## src/rtl/lsu_mem_ctrl.sv

```systemverilog
// lsu_mem_ctrl: single-outstanding load/store unit with subword read-modify-write and access checks
module lsu_mem_ctrl #(
    parameter int MEM_WORDS = 8192
) (
    input  logic        clk,
    input  logic        rst,
    input  logic        req_valid_i,
    output logic        req_ready_o,
    input  logic        req_we_i,
    input  logic [2:0]  req_funct3_i,
    input  logic [31:0] req_addr_i,
    input  logic [31:0] req_wdata_i,
    output logic        resp_valid_o,
    output logic        resp_err_o,
    output logic [31:0] resp_rdata_o,
    output logic [31:0] mem_addr_o,
    output logic [31:0] mem_wdata_o,
    output logic        mem_w_en_o,
    input  logic [31:0] mem_rdata_i
);
    typedef enum logic [2:0] {IDLE, LOAD, STORE_W, RMW_RD, RMW_WR, RESP} state_t;
    localparam logic [29:0] LIMIT = 30'(MEM_WORDS);
    state_t      state_q, state_d;
    logic [31:0] addr_q, wdata_q, word_q, rdata_q;
    logic [2:0]  funct3_q;
    logic        err_q;
    logic        illegal, misaligned, out_of_range, req_err, accept;
    logic [15:0] lane;
    logic [31:0] mask, merged, ext;
    logic [4:0]  sh;

    always_comb begin
        illegal = req_we_i ? (req_funct3_i[2] || req_funct3_i[1:0] == 2'b11)
                           : (req_funct3_i[1:0] == 2'b11 || req_funct3_i == 3'b110);
        misaligned = (req_funct3_i[0] && req_addr_i[0]) || (req_funct3_i[1] && req_addr_i[1:0] != 2'b00);
        out_of_range = req_addr_i[31:2] >= LIMIT;
        req_err = illegal || misaligned || out_of_range;
        accept = req_valid_i && state_q == IDLE;
        sh = {addr_q[1:0], 3'b000};
        lane = 16'(mem_rdata_i >> sh);
        ext = funct3_q[1] ? mem_rdata_i
            : funct3_q[0] ? {{16{lane[15] & ~funct3_q[2]}}, lane}
            : {{24{lane[7] & ~funct3_q[2]}}, lane[7:0]};
        mask = funct3_q[0] ? 32'h0000_FFFF : 32'h0000_00FF;
        merged = (word_q & ~(mask << sh)) | ((wdata_q & mask) << sh);
    end

    always_comb begin
        state_d = state_q;
        unique case (state_q)
            IDLE:    state_d = !accept ? IDLE : req_err ? RESP : !req_we_i ? LOAD
                             : req_funct3_i == 3'b010 ? STORE_W : RMW_RD;
            LOAD:    state_d = RESP;
            STORE_W: state_d = RESP;
            RMW_RD:  state_d = RMW_WR;
            RMW_WR:  state_d = RESP;
            RESP:    state_d = IDLE;
            default: state_d = IDLE;
        endcase
    end

    always_ff @(posedge clk) begin
        if (rst) begin
            state_q  <= IDLE;
            addr_q   <= '0;
            wdata_q  <= '0;
            funct3_q <= '0;
            word_q   <= '0;
            err_q    <= 1'b0;
            rdata_q  <= '0;
        end else begin
            state_q <= state_d;
            if (accept) begin
                addr_q   <= req_addr_i;
                funct3_q <= req_funct3_i;
                wdata_q  <= req_wdata_i;
            end
            if (state_q == RMW_RD) word_q <= mem_rdata_i;
            if (state_d == RESP) begin
                err_q   <= state_q == IDLE;
                rdata_q <= state_q == LOAD ? ext : '0;
            end
        end
    end

    assign req_ready_o  = state_q == IDLE;
    assign resp_valid_o = state_q == RESP;
    assign resp_err_o   = err_q;
    assign resp_rdata_o = rdata_q;
    assign mem_addr_o   = {2'b00, addr_q[31:2]};
    assign mem_w_en_o   = state_q == STORE_W || state_q == RMW_WR;
    assign mem_wdata_o  = state_q == STORE_W ? wdata_q : state_q == RMW_WR ? merged : '0;
endmodule
```

## config.mk

```make
export PLATFORM = asap7
export DESIGN_NAME = lsu_mem_ctrl
export DESIGN_NICKNAME = d
export VERILOG_FILES = /design/src/rtl/lsu_mem_ctrl.sv
export SDC_FILE = /design/constraint.sdc
export NUM_CORES = 1
export LEC_CHECK = 0
export BUFFER_PORTS_ARGS = -buffer_cell BUFx2_ASAP7_75t_R
export CAP_MARGIN = 10
export CORE_AREA = 1 1 18.1 18.3
export CORNER = BC
export CTS_BUF_LIST = BUFx8_ASAP7_75t_R BUFx16f_ASAP7_75t_R
export CTS_CLUSTER_DIAMETER = 50
export CTS_CLUSTER_SIZE = 14
export DETAILED_ROUTE_END_ITERATION = 16
export DIE_AREA = 0 0 19.1 19.3
export GPL_TIMING_DRIVEN = 1
export HOLD_SLACK_MARGIN = 3.0
export PLACE_DENSITY_LB_ADDON = 0.08
export SLEW_MARGIN = 20
export SYNTH_ARGS = -nofsm -noshare
export SYNTH_HDL_FRONTEND = slang
export SYNTH_SLANG_ARGS = --single-unit
```

## constraint.sdc

```tcl
# times in ps, capacitances in fF
create_clock -name clk -period 245 [get_ports clk]
set_clock_uncertainty 20 [all_clocks]
set_input_delay 49 -clock clk [delete_from_list [all_inputs] [get_ports clk]]
set_output_delay 49 -clock clk [all_outputs]
set_load 1 [all_outputs]
```

==> impl_metrics.ini, run 1 <==
[routing]
routed-via-count = 8294
route.final.wire_length_mm = 2.820
detailedRoute.firstPassIterationCount = 4
routedLengthm2_mm = 1.140
drt-wirelength-per-cell_um = 2.362
drt_first_iter_violations = 217
drt-vias-per-instance = 6.946
dr_wl_m3_mm = 1.314
detail_route.drc_violations = 0
antenna_violating_nets_post_route = 0
m4WireLength_um = 257

[setup_path]
crit_slowest_cell = DFFHQNx2
worstSetupStartpointType = register
timing.critical_path.required_ps = 176
endpoint_kind = output pin
crit_family = compound AO/OA/AOI/OAI gates
criticalPathCategory = register to output pin
critical_path.max_fanout = 12
critPathMaxStageDelay_ps = 52
cp_cell_sequence = INVx2, AO22x1, AO221x1, OAI21x1, BUFx2
cp_num_buf_inv = 2
critical_path_arrival_ps = 218

[logic_synthesis]
avgSynthCellArea_um2 = 0.1270
ys_top_cells_by_area = DFFHQNx1, OA211x2, BUFx2
ys_dominant_reg_cell = DFFHQNx1
synth.yosys.warnings = 1
synth.ff_latch_count = 135
synth_common_cells = DFFHQNx1, OA211x2, INVx1
netlist.area_leader.share = 0.3915
yosysUniqueCellTypes = 33
synthMostInstantiatedCell = DFFHQNx1
postSynth.asyncResetShare = 0
syn-cell-area_um2 = 100.6
synth_top_area_cell = DFFHQNx1
synth.yosys.seq_area_share = 0.3915
post_synth_inst_count = 792

[timing]
max_freq_ghz = 3.486
post-route-period-util = 1.171
hold-worst-slack_ps = 3.935
rsz_0062_raised_after_global_routing = true
worst_slew_margin = 0.7410
worst_pin_slew_ps = 82.88
final_count_of_hold_timing_violations = 0
tns_ps = -1284
finalCriticalPeriod_ps = 286.8
timing.final.max_slew_violations = 0
setup_viol = 33
fin_ws_ps = -41.84

[pwr]
total_leakage_power_nw = 88.47
power.ir.vdd_worst_v = 0.008564
report.power.total_mw = 3.078
power_density_nw_per_um2 = 23260

[floorplan]
dieArea_um2 = 368.6
fp.dieH_um = 19.30
die_x_um = 19.10
floorplan.initialDensity = 0.3464
floorplan.core_area_um2 = 290.3
floorplan.io_pins = 203
placementRows = 63

[flow_run]
max-cap-violations = 0

[global_route]
grt_first_pass_wirelength_mm = 4.223
first_global_vias = 7798
grt_overflow_total = 0
groute.usage.overall = 0.09264
largest_net_degree_at_the_start_of_global_routing = 73

[layout]
area.sequential_um2 = 39.40
fin_util = 0.4560
fraction_of_final_layout_cells_sized_beyond_drive_strength_1 = 0.5684
n_fill_cell = 1512
areaGrowthSynthToFinish_pct = 31.62
nNetsFinal = 1158
antenna_cells_inserted = 0
multi_input_area_um2 = 49.73

[clocking]
latest_clock_arrival_within_the_worst_skew_pair_ps = 60
htree_num_levels = 4
cts_max_path_buffers = 2
cts.clk_slew.worst_paths_ps = 11
total_cts_buffers = 17
clock-root-buffer = BUFx8
tritoncts = done
cts.sink_count = 135

[min_path]
worst_hold_check_path_type = primary input to register

[run_status]
failed_checks = negative setup slack
result_of_the_run = finished with violations

[placement]
post-dp-hpwl_mm = 2.086
dpl_worst_slack_ps = -9.037
io_buffer_count = 200
final_weighted_congestion_of_routability_driven_global_placement = 0.5570
==> metrics by stage <==
stage | area [µm²] | std cells
floorplan | 100.6 | 793
detailed placement | 115.8 | 1060
global placement | 115.8 | 1060
global route | 132.4 | 1194
CTS | 131.7 | 1190
finish | 132.4 | 1194
==> report_power, final <==
group / total [mW] / switching (mW) / internal (mW)
clock network: 1.16 / 0.413 / 0.750
registers: 1.05 / 0.0614 / 0.985
logic: 0.869 / 0.420 / 0.449
==> cell families after synthesis <==
kind of cell / count (synthesis) / share of synthesized area
AO/OA/AOI/OAI: 290 / 0.3446
buffers and inverters: 206 / 0.1205
AND/OR/NAND/NOR: 160 / 0.1430
flip-flops: 135 / 0.3915
other: 1 / 0.0004350
==> metal layers <==
layer / part of all wire / track usage / up-vias
M6: 0 / 0 / 0
M5: 0.038 / 0.02519 / 0
M3: 0.47 / 0.1763 / 414
M2: 0.40 / 0.2084 / 4501
M7: 0 / 0 / -
M1: - / - / 3260
M4: 0.091 / 0.04352 / 119
==> area by class of cell <==
cell class	count	area share
Multi-Input combinational cell	451	0.3757
Sequential cell	135	0.2976
Timing Repair Buffer	340	0.2086
Clock buffer	20	0.04737
Inverter	108	0.03624
Tap cell	126	0.02776
Clock inverter	12	0.005948
Tie cell	2	0.0006609
==> sequential cells by signal, summed over array words and instances (netlist names) <==
name,flops
wdata_q,32
resp_rdata_o,32
funct3_q,3
state_q,3
word_q,32
resp_err_o,1
addr_q,32
==> worst paths after layout <==
kind	startpoint	endpoint	slack (ps)	cells after the start
setup / recovery	addr_q[0]	mem_wdata_o[24]	-42	5
hold / removal	req_wdata_i[13]	wdata_q[13]	4	3
setup reg to reg	addr_q[0]	resp_rdata_o[16]	9	7
hold reg to reg	resp_rdata_o[0]	resp_rdata_o[0]	25	2
==> cells in the final DEF (no fill, tap or decap), types with 23 or more instances in the layout <==
cell      count
INVx1       103
OAI21x1      43
BUFx2       264
NAND2x1      72
AO21x1       32
DFFHQNx1    133
OR2x2        51
AO221x1      23
OA211x2     111
BUFx3        54
==> worst min-delay path: stages <==
cell and delay [ps]:
BUFx2 10, BUFx2 13, OA211x2 21
==> repair_timing <==
item / 4_1_cts / 5_1_grt
hold buffers: 85 / 3
setup buffers: 10 / 2
resized for setup: 49 / 9
endpoints found under the setup margin: 33 / 52
pin swaps: 8 / 0
gates cloned: 3 / 0
hold endpoints to repair: 83 / 3
No activity file was read; power rests on OpenSTA's default activity.
==> run 2: changes to the inputs <==
Settings changed: ABC_AREA set to 1, CORE_AREA 1 1 18.1 18.3 to 1 1 19.2 19.4, DIE_AREA 0 0 19.1 19.3 to 0 0 20.2 20.4, RECOVER_POWER set to 25.
==> run 2 against run 1 <==
  * The flow still finishes with violations (negative setup slack)
  * Combinational power down 5.5%
  * Critical endpoint is now mem_wdata_o[20]
  * Non-clock buffer count up 102
  * First-iteration DRC count up 17%
  * Synthesized area up 13%
  * Via count up 16%
  * Largest cell class unchanged
  * Sequential share of layout area down 3.9 points
  * Fmax up 0.34%
  * Die area up 12%
  * Setup slack better by 0.98 ps
==> impl_metrics.ini, run 2 <==
[run_status]
result_of_the_run = finished with violations
failed_checks = negative setup slack

[timing]
setup_viol = 45
max_freq_ghz = 3.498
post-route-period-util = 1.167
timing.final.max_slew_violations = 0
worst_pin_slew_ps = 170.4
hold-worst-slack_ps = 3.636
worst_slew_margin = 0.4675
fin_ws_ps = -40.86
final_count_of_hold_timing_violations = 0
finalCriticalPeriod_ps = 285.9
rsz_0062_raised_after_global_routing = true

[layout]
finalInstanceArea_um2 = 152.2
commonest_cells_after_routing_fill_and_taps_aside = BUFx2, DFFHQNx1, INVx1
multi_input_area_um2 = 60.20
n_fill_cell = 1777
antenna_cells_inserted = 0
nNetsFinal = 1382
area.sequential_um2 = 39.41
layout_commonest_cell = BUFx2
areaGrowthSynthToFinish_pct = 33.49
fraction_of_final_layout_cells_sized_beyond_drive_strength_1 = 0.5464
final_cells = 1426

[clocking]
latest_clock_arrival_within_the_worst_skew_pair_ps = 57
htree_num_levels = 4
clock-root-buffer = BUFx8
cts.sink_count = 135
cts.clk_slew.worst_paths_ps = 12
cts_max_path_buffers = 2
tritoncts = done
total_cts_buffers = 17

[setup_path]
critPathMaxStageDelay_ps = 56
critical_path.max_fanout = 8
critical_path_arrival_ps = 217
cp_num_buf_inv = 1
cp_cell_sequence = AND2x4, AO21x2, AOI22x1, OAI22x1, BUFx3
crit_family = compound AO/OA/AOI/OAI gates
endpoint_kind = output pin
timing.critical_path.required_ps = 176
criticalPathCategory = register to output pin
crit_slowest_cell = DFFHQNx2
worstSetupStartpointType = register

[global_route]
groute.usage.overall = 0.09559
first_global_vias = 9116
grt_first_pass_wirelength_mm = 4.894
grt_overflow_total = 0
largest_net_degree_at_the_start_of_global_routing = 38

[routing]
detailedRoute.firstPassIterationCount = 6
drt-wirelength-per-cell_um = 2.285
detail_route.drc_violations = 0
route.final.wire_length_mm = 3.258
antenna_violating_nets_post_route = 0
drt-vias-per-instance = 6.762
drt_first_iter_violations = 254
routed-via-count = 9642

[placement]
dpl.cell_count = 1194
post-dp-hpwl_mm = 2.341
io_buffer_count = 200
final_weighted_congestion_of_routability_driven_global_placement = 0.5777
dpl_cell_area_um2 = 128.5
dpl_worst_slack_ps = 4.666

[logic_synthesis]
post_synth_inst_count = 927
synth_top_area_cell = DFFHQNx1
ys_dominant_reg_cell = DFFHQNx1
avgSynthCellArea_um2 = 0.1230
ys_top_cells_by_area = DFFHQNx1, OA21x2, OAI21x1
synth.yosys.warnings = 1
postSynth.asyncResetShare = 0
yosysUniqueCellTypes = 32
synth.ff_latch_count = 135
netlist.area_leader.share = 0.3452
syn-cell-area_um2 = 114.0
synth_common_cells = DFFHQNx1, INVx1, OA21x2
synth.yosys.seq_area_share = 0.3452
synthMostInstantiatedCell = DFFHQNx1

[pwr]
power.ir.vdd_worst_v = 0.007909
comb_power_share = 0.268
p_seq_frac = 0.317
p_int_mw = 2.145
power.clock.fraction = 0.415
power_switching_share = 0.2998
total_leakage_power_nw = 100.1
power.switching_uw = 918.7
power_density_nw_per_um2 = 20130

[floorplan]
placementRows = 67
floorplan.initialDensity = 0.3475
floorplan.io_pins = 203
die_x_um = 20.20
floorplan.core_area_um2 = 328.2
fp.dieH_um = 20.40
dieArea_um2 = 412.1

[flow_run]
max-cap-violations = 0

[min_path]
worst_hold_check_path_type = primary input to register
[run 2: worst register-to-register path: cells and delay by family, from the launching register on]
kind | cells | stage delay (ps)
flip-flops | 1 | 55
AO/OA/AOI/OAI | 4 | 47
AND/OR/NAND/NOR | 3 | 60
buffers and inverters | 2 | 55
[run 2: repair_timing]
item / in CTS / in global routing
setup endpoints to repair: 34 / 64
setup buffers: 4 / 0
pin swaps: 29 / 19
resized for setup: 42 / 9
hold endpoints to repair: 102 / 2
hold buffers: 192 / 2
cloned: 2 / 1
[run 2: metrics by stage]
step | util | power [mW] | setup TNS, ps
final | 0.4638 | 3.064 | -1276
after CTS | 0.4622 | 3.074 | -1297
after floorplan | - | 1.587 | 0
after global placement | 0.3915 | 1.724 | 0
after detailed placement | 0.3915 | 1.723 | 0
after global routing | 0.4638 | 3.144 | -1644
[run 2: routing by layer]
metal,vias up,wire [µm],track usage
M2,5242,1344,0.2198
M1,3815,-,-
M4,119,245,0.03209
M6,0,0,0
M5,0,126,0.02723
M7,-,0,0
M3,466,1542,0.1870
[run 2: area by class of cell]
cell class	instances	share of cell area
repair buffers	442	0.2283
flip-flops and latches	135	0.2589
clock buffers	22	0.04539
well taps	134	0.02567
multi-input cells	550	0.3954
tie cells	2	0.0005746
clock inverters	10	0.006799
inverters	131	0.03898
[run 2: worst paths after layout]
path / start / to / slack, ps / depth (start not counted)
hold reg to reg: resp_rdata_o[11] / resp_rdata_o[11] / 23 / 3
setup reg to reg: addr_q[0] / resp_rdata_o[17] / -6 / 9
setup / recovery: addr_q[0] / mem_wdata_o[20] / -41 / 5
hold / removal: mem_rdata_i[15] / word_q[15] / 4 / 3
[run 2: power by group through the flow]
stage | clock network (mW) | logic (mW) | registers (mW)
floorplan | 0 | 0.597 | 0.989
global placement | 0 | 0.730 | 0.994
detailed placement | 0 | 0.729 | 0.993
CTS | 1.29 | 0.817 | 0.971
global route | 1.31 | 0.858 | 0.973
finish | 1.27 | 0.821 | 0.971
[run 2: kinds of logic after synthesis]
family / Yosys count / synth area share
and+or+nand+nor: 170 / 0.1376
buffers and inverters: 241 / 0.1291
DFF: 135 / 0.3452
other: 1 / 0.0003835
AOI/OAI and AO/OA: 380 / 0.3878
==> run 3: changes to the inputs <==
==> constraint.sdc (replaced) <==
# times in ps, capacitances in fF
create_clock -name clk -period 245 [get_ports clk]
set_clock_uncertainty 20 [all_clocks]
set_input_delay 61.25 -clock clk [delete_from_list [all_inputs] [get_ports clk]]
set_output_delay 61.25 -clock clk [all_outputs]
set_load 1 [all_outputs]
==> run 3 against run 2 <==
  * The run still ends with negative setup slack unresolved
  * Final cell count fell by 7.6%
  * Global-route usage fell by 0.054 points
  * Critical path type unchanged
  * Flip-flop and latch count did not move
  * Critical endpoint is now mem_wdata_o[5]
  * Non-clock buffer count fell by 109
  * Final area fell by 4.6%
  * Utilization fell by 2.1 points
  * Sequential power barely moved
  * Register-to-register slack got worse by 7 ps
  * Wire length fell by 0.83%
  * Via count fell by 3.6%
==> impl_metrics.ini, run 3 (synthesized netlist as in run 2, its figures left out) <==
[timing]
fin_ws_ps = -56.38
max_freq_ghz = 3.318
setup_viol = 77
hold-worst-slack_ps = 5.072
rsz_0062_raised_after_global_routing = true
worst_slew_margin = 0.5448
finalCriticalPeriod_ps = 301.4
final_count_of_hold_timing_violations = 0
worst_pin_slew_ps = 145.7
post-route-period-util = 1.230
timing.final.max_slew_violations = 0
tns_ps = -1972

[pwr]
report.power.total_mw = 3.092
power_density_nw_per_um2 = 21280
total_leakage_power_nw = 95.51
power.ir.vdd_worst_v = 0.008935

[floorplan]
die_x_um = 20.20
placementRows = 67
fp.dieH_um = 20.40
dieArea_um2 = 412.1
floorplan.initialDensity = 0.3475
floorplan.core_area_um2 = 328.2
floorplan.io_pins = 203

[setup_path]
cp_cell_sequence = AND2x4, INVx3, AO21x1, AO32x1, BUFx2
critical_path.max_fanout = 18
criticalPathCategory = register to output pin
critical_path_arrival_ps = 220
timing.critical_path.required_ps = 164
crit_family = flip-flops
crit_slowest_cell = DFFHQNx2
r2r_slack_ps = -13
worstSetupStartpointType = register
endpoint_kind = output pin
critPathMaxStageDelay_ps = 54
cp_num_buf_inv = 2

[layout]
nNetsFinal = 1273
layout_commonest_cell = BUFx2
fin_util = 0.4426
commonest_cells_after_routing_fill_and_taps_aside = BUFx2, DFFHQNx1, INVx1
final_cells = 1317
antenna_cells_inserted = 0
fraction_of_final_layout_cells_sized_beyond_drive_strength_1 = 0.5038
areaGrowthSynthToFinish_pct = 27.38
finalInstanceArea_um2 = 145.3

[clocking]
cts.clk_slew.worst_paths_ps = 12
htree_num_levels = 4
tritoncts = done
total_cts_buffers = 17
clock-root-buffer = BUFx8
latest_clock_arrival_within_the_worst_skew_pair_ps = 60
cts_max_path_buffers = 2
cts.sink_count = 135

[routing]
antenna_violating_nets_post_route = 0
detailedRoute.firstPassIterationCount = 3
drt-wirelength-per-cell_um = 2.453
dr_wl_m3_mm = 1.517
routedLengthm2_mm = 1.377
route.final.wire_length_mm = 3.231
m4WireLength_um = 216
drt_first_iter_violations = 155
detail_route.drc_violations = 0
drt-vias-per-instance = 7.055
routed-via-count = 9291

[flow_run]
max-cap-violations = 0

[global_route]
grt_overflow_total = 0
first_global_vias = 8636
groute.usage.overall = 0.09505
largest_net_degree_at_the_start_of_global_routing = 41
grt_first_pass_wirelength_mm = 4.808

[run_status]
result_of_the_run = finished with violations
failed_checks = negative setup slack

[placement]
post-dp-hpwl_mm = 2.339
dpl_worst_slack_ps = 3.536
dpl.cell_count = 1196
final_weighted_congestion_of_routability_driven_global_placement = 0.5635
io_buffer_count = 200
dpl_cell_area_um2 = 128.7

[min_path]
worst_hold_check_path_type = primary input to register
## run 3: power breakdown
part	internal [mW]	switching (mW)	leakage, nW	total [mW]
Sequential	0.938	0.0334	22.2	0.971
Clock	0.870	0.456	8.06	1.33
Combinational	0.360	0.434	65.3	0.794
## run 3: worst paths after layout
kind	depth (start not counted)	end	startpoint
min reg2reg	3	resp_rdata_o[1]	resp_rdata_o[1]
max reg2reg	6	word_q[1]	state_q[2]
min	2	word_q[15]	mem_rdata_i[15]
max	5	mem_wdata_o[5]	addr_q[0]
## run 3: layout make-up
type / instances / area, µm²
clock buffer: 23 / 7.232
sequential: 135 / 39.41
inverter: 131 / 5.919
clock inverter: 9 / 1.750
timing repair buffer: 333 / 26.80
fill: 1766 / 183.0
tap: 134 / 3.907
multi-input combinational: 550 / 60.17
tie: 2 / 0.08748
## run 3: metal layers
layer	GRT usage	part of all wire
M7	0	0
M6	0	0
M5	0.02833	0.037
M4	0.02934	0.067
M3	0.1837	0.47
M2	0.2224	0.43
## run 3: timing repair
| item | 4_1_cts | 5_1_grt |
|---|---|---|
| setup buffers | 8 | 6 |
| setup endpoints to repair | 35 | 81 |
| pin swaps | 43 | 10 |
| gates resized for setup | 40 | 14 |
| gates cloned | 2 | 2 |
| hold buffers | 69 | 3 |
| hold endpoints to repair | 69 | 3 |
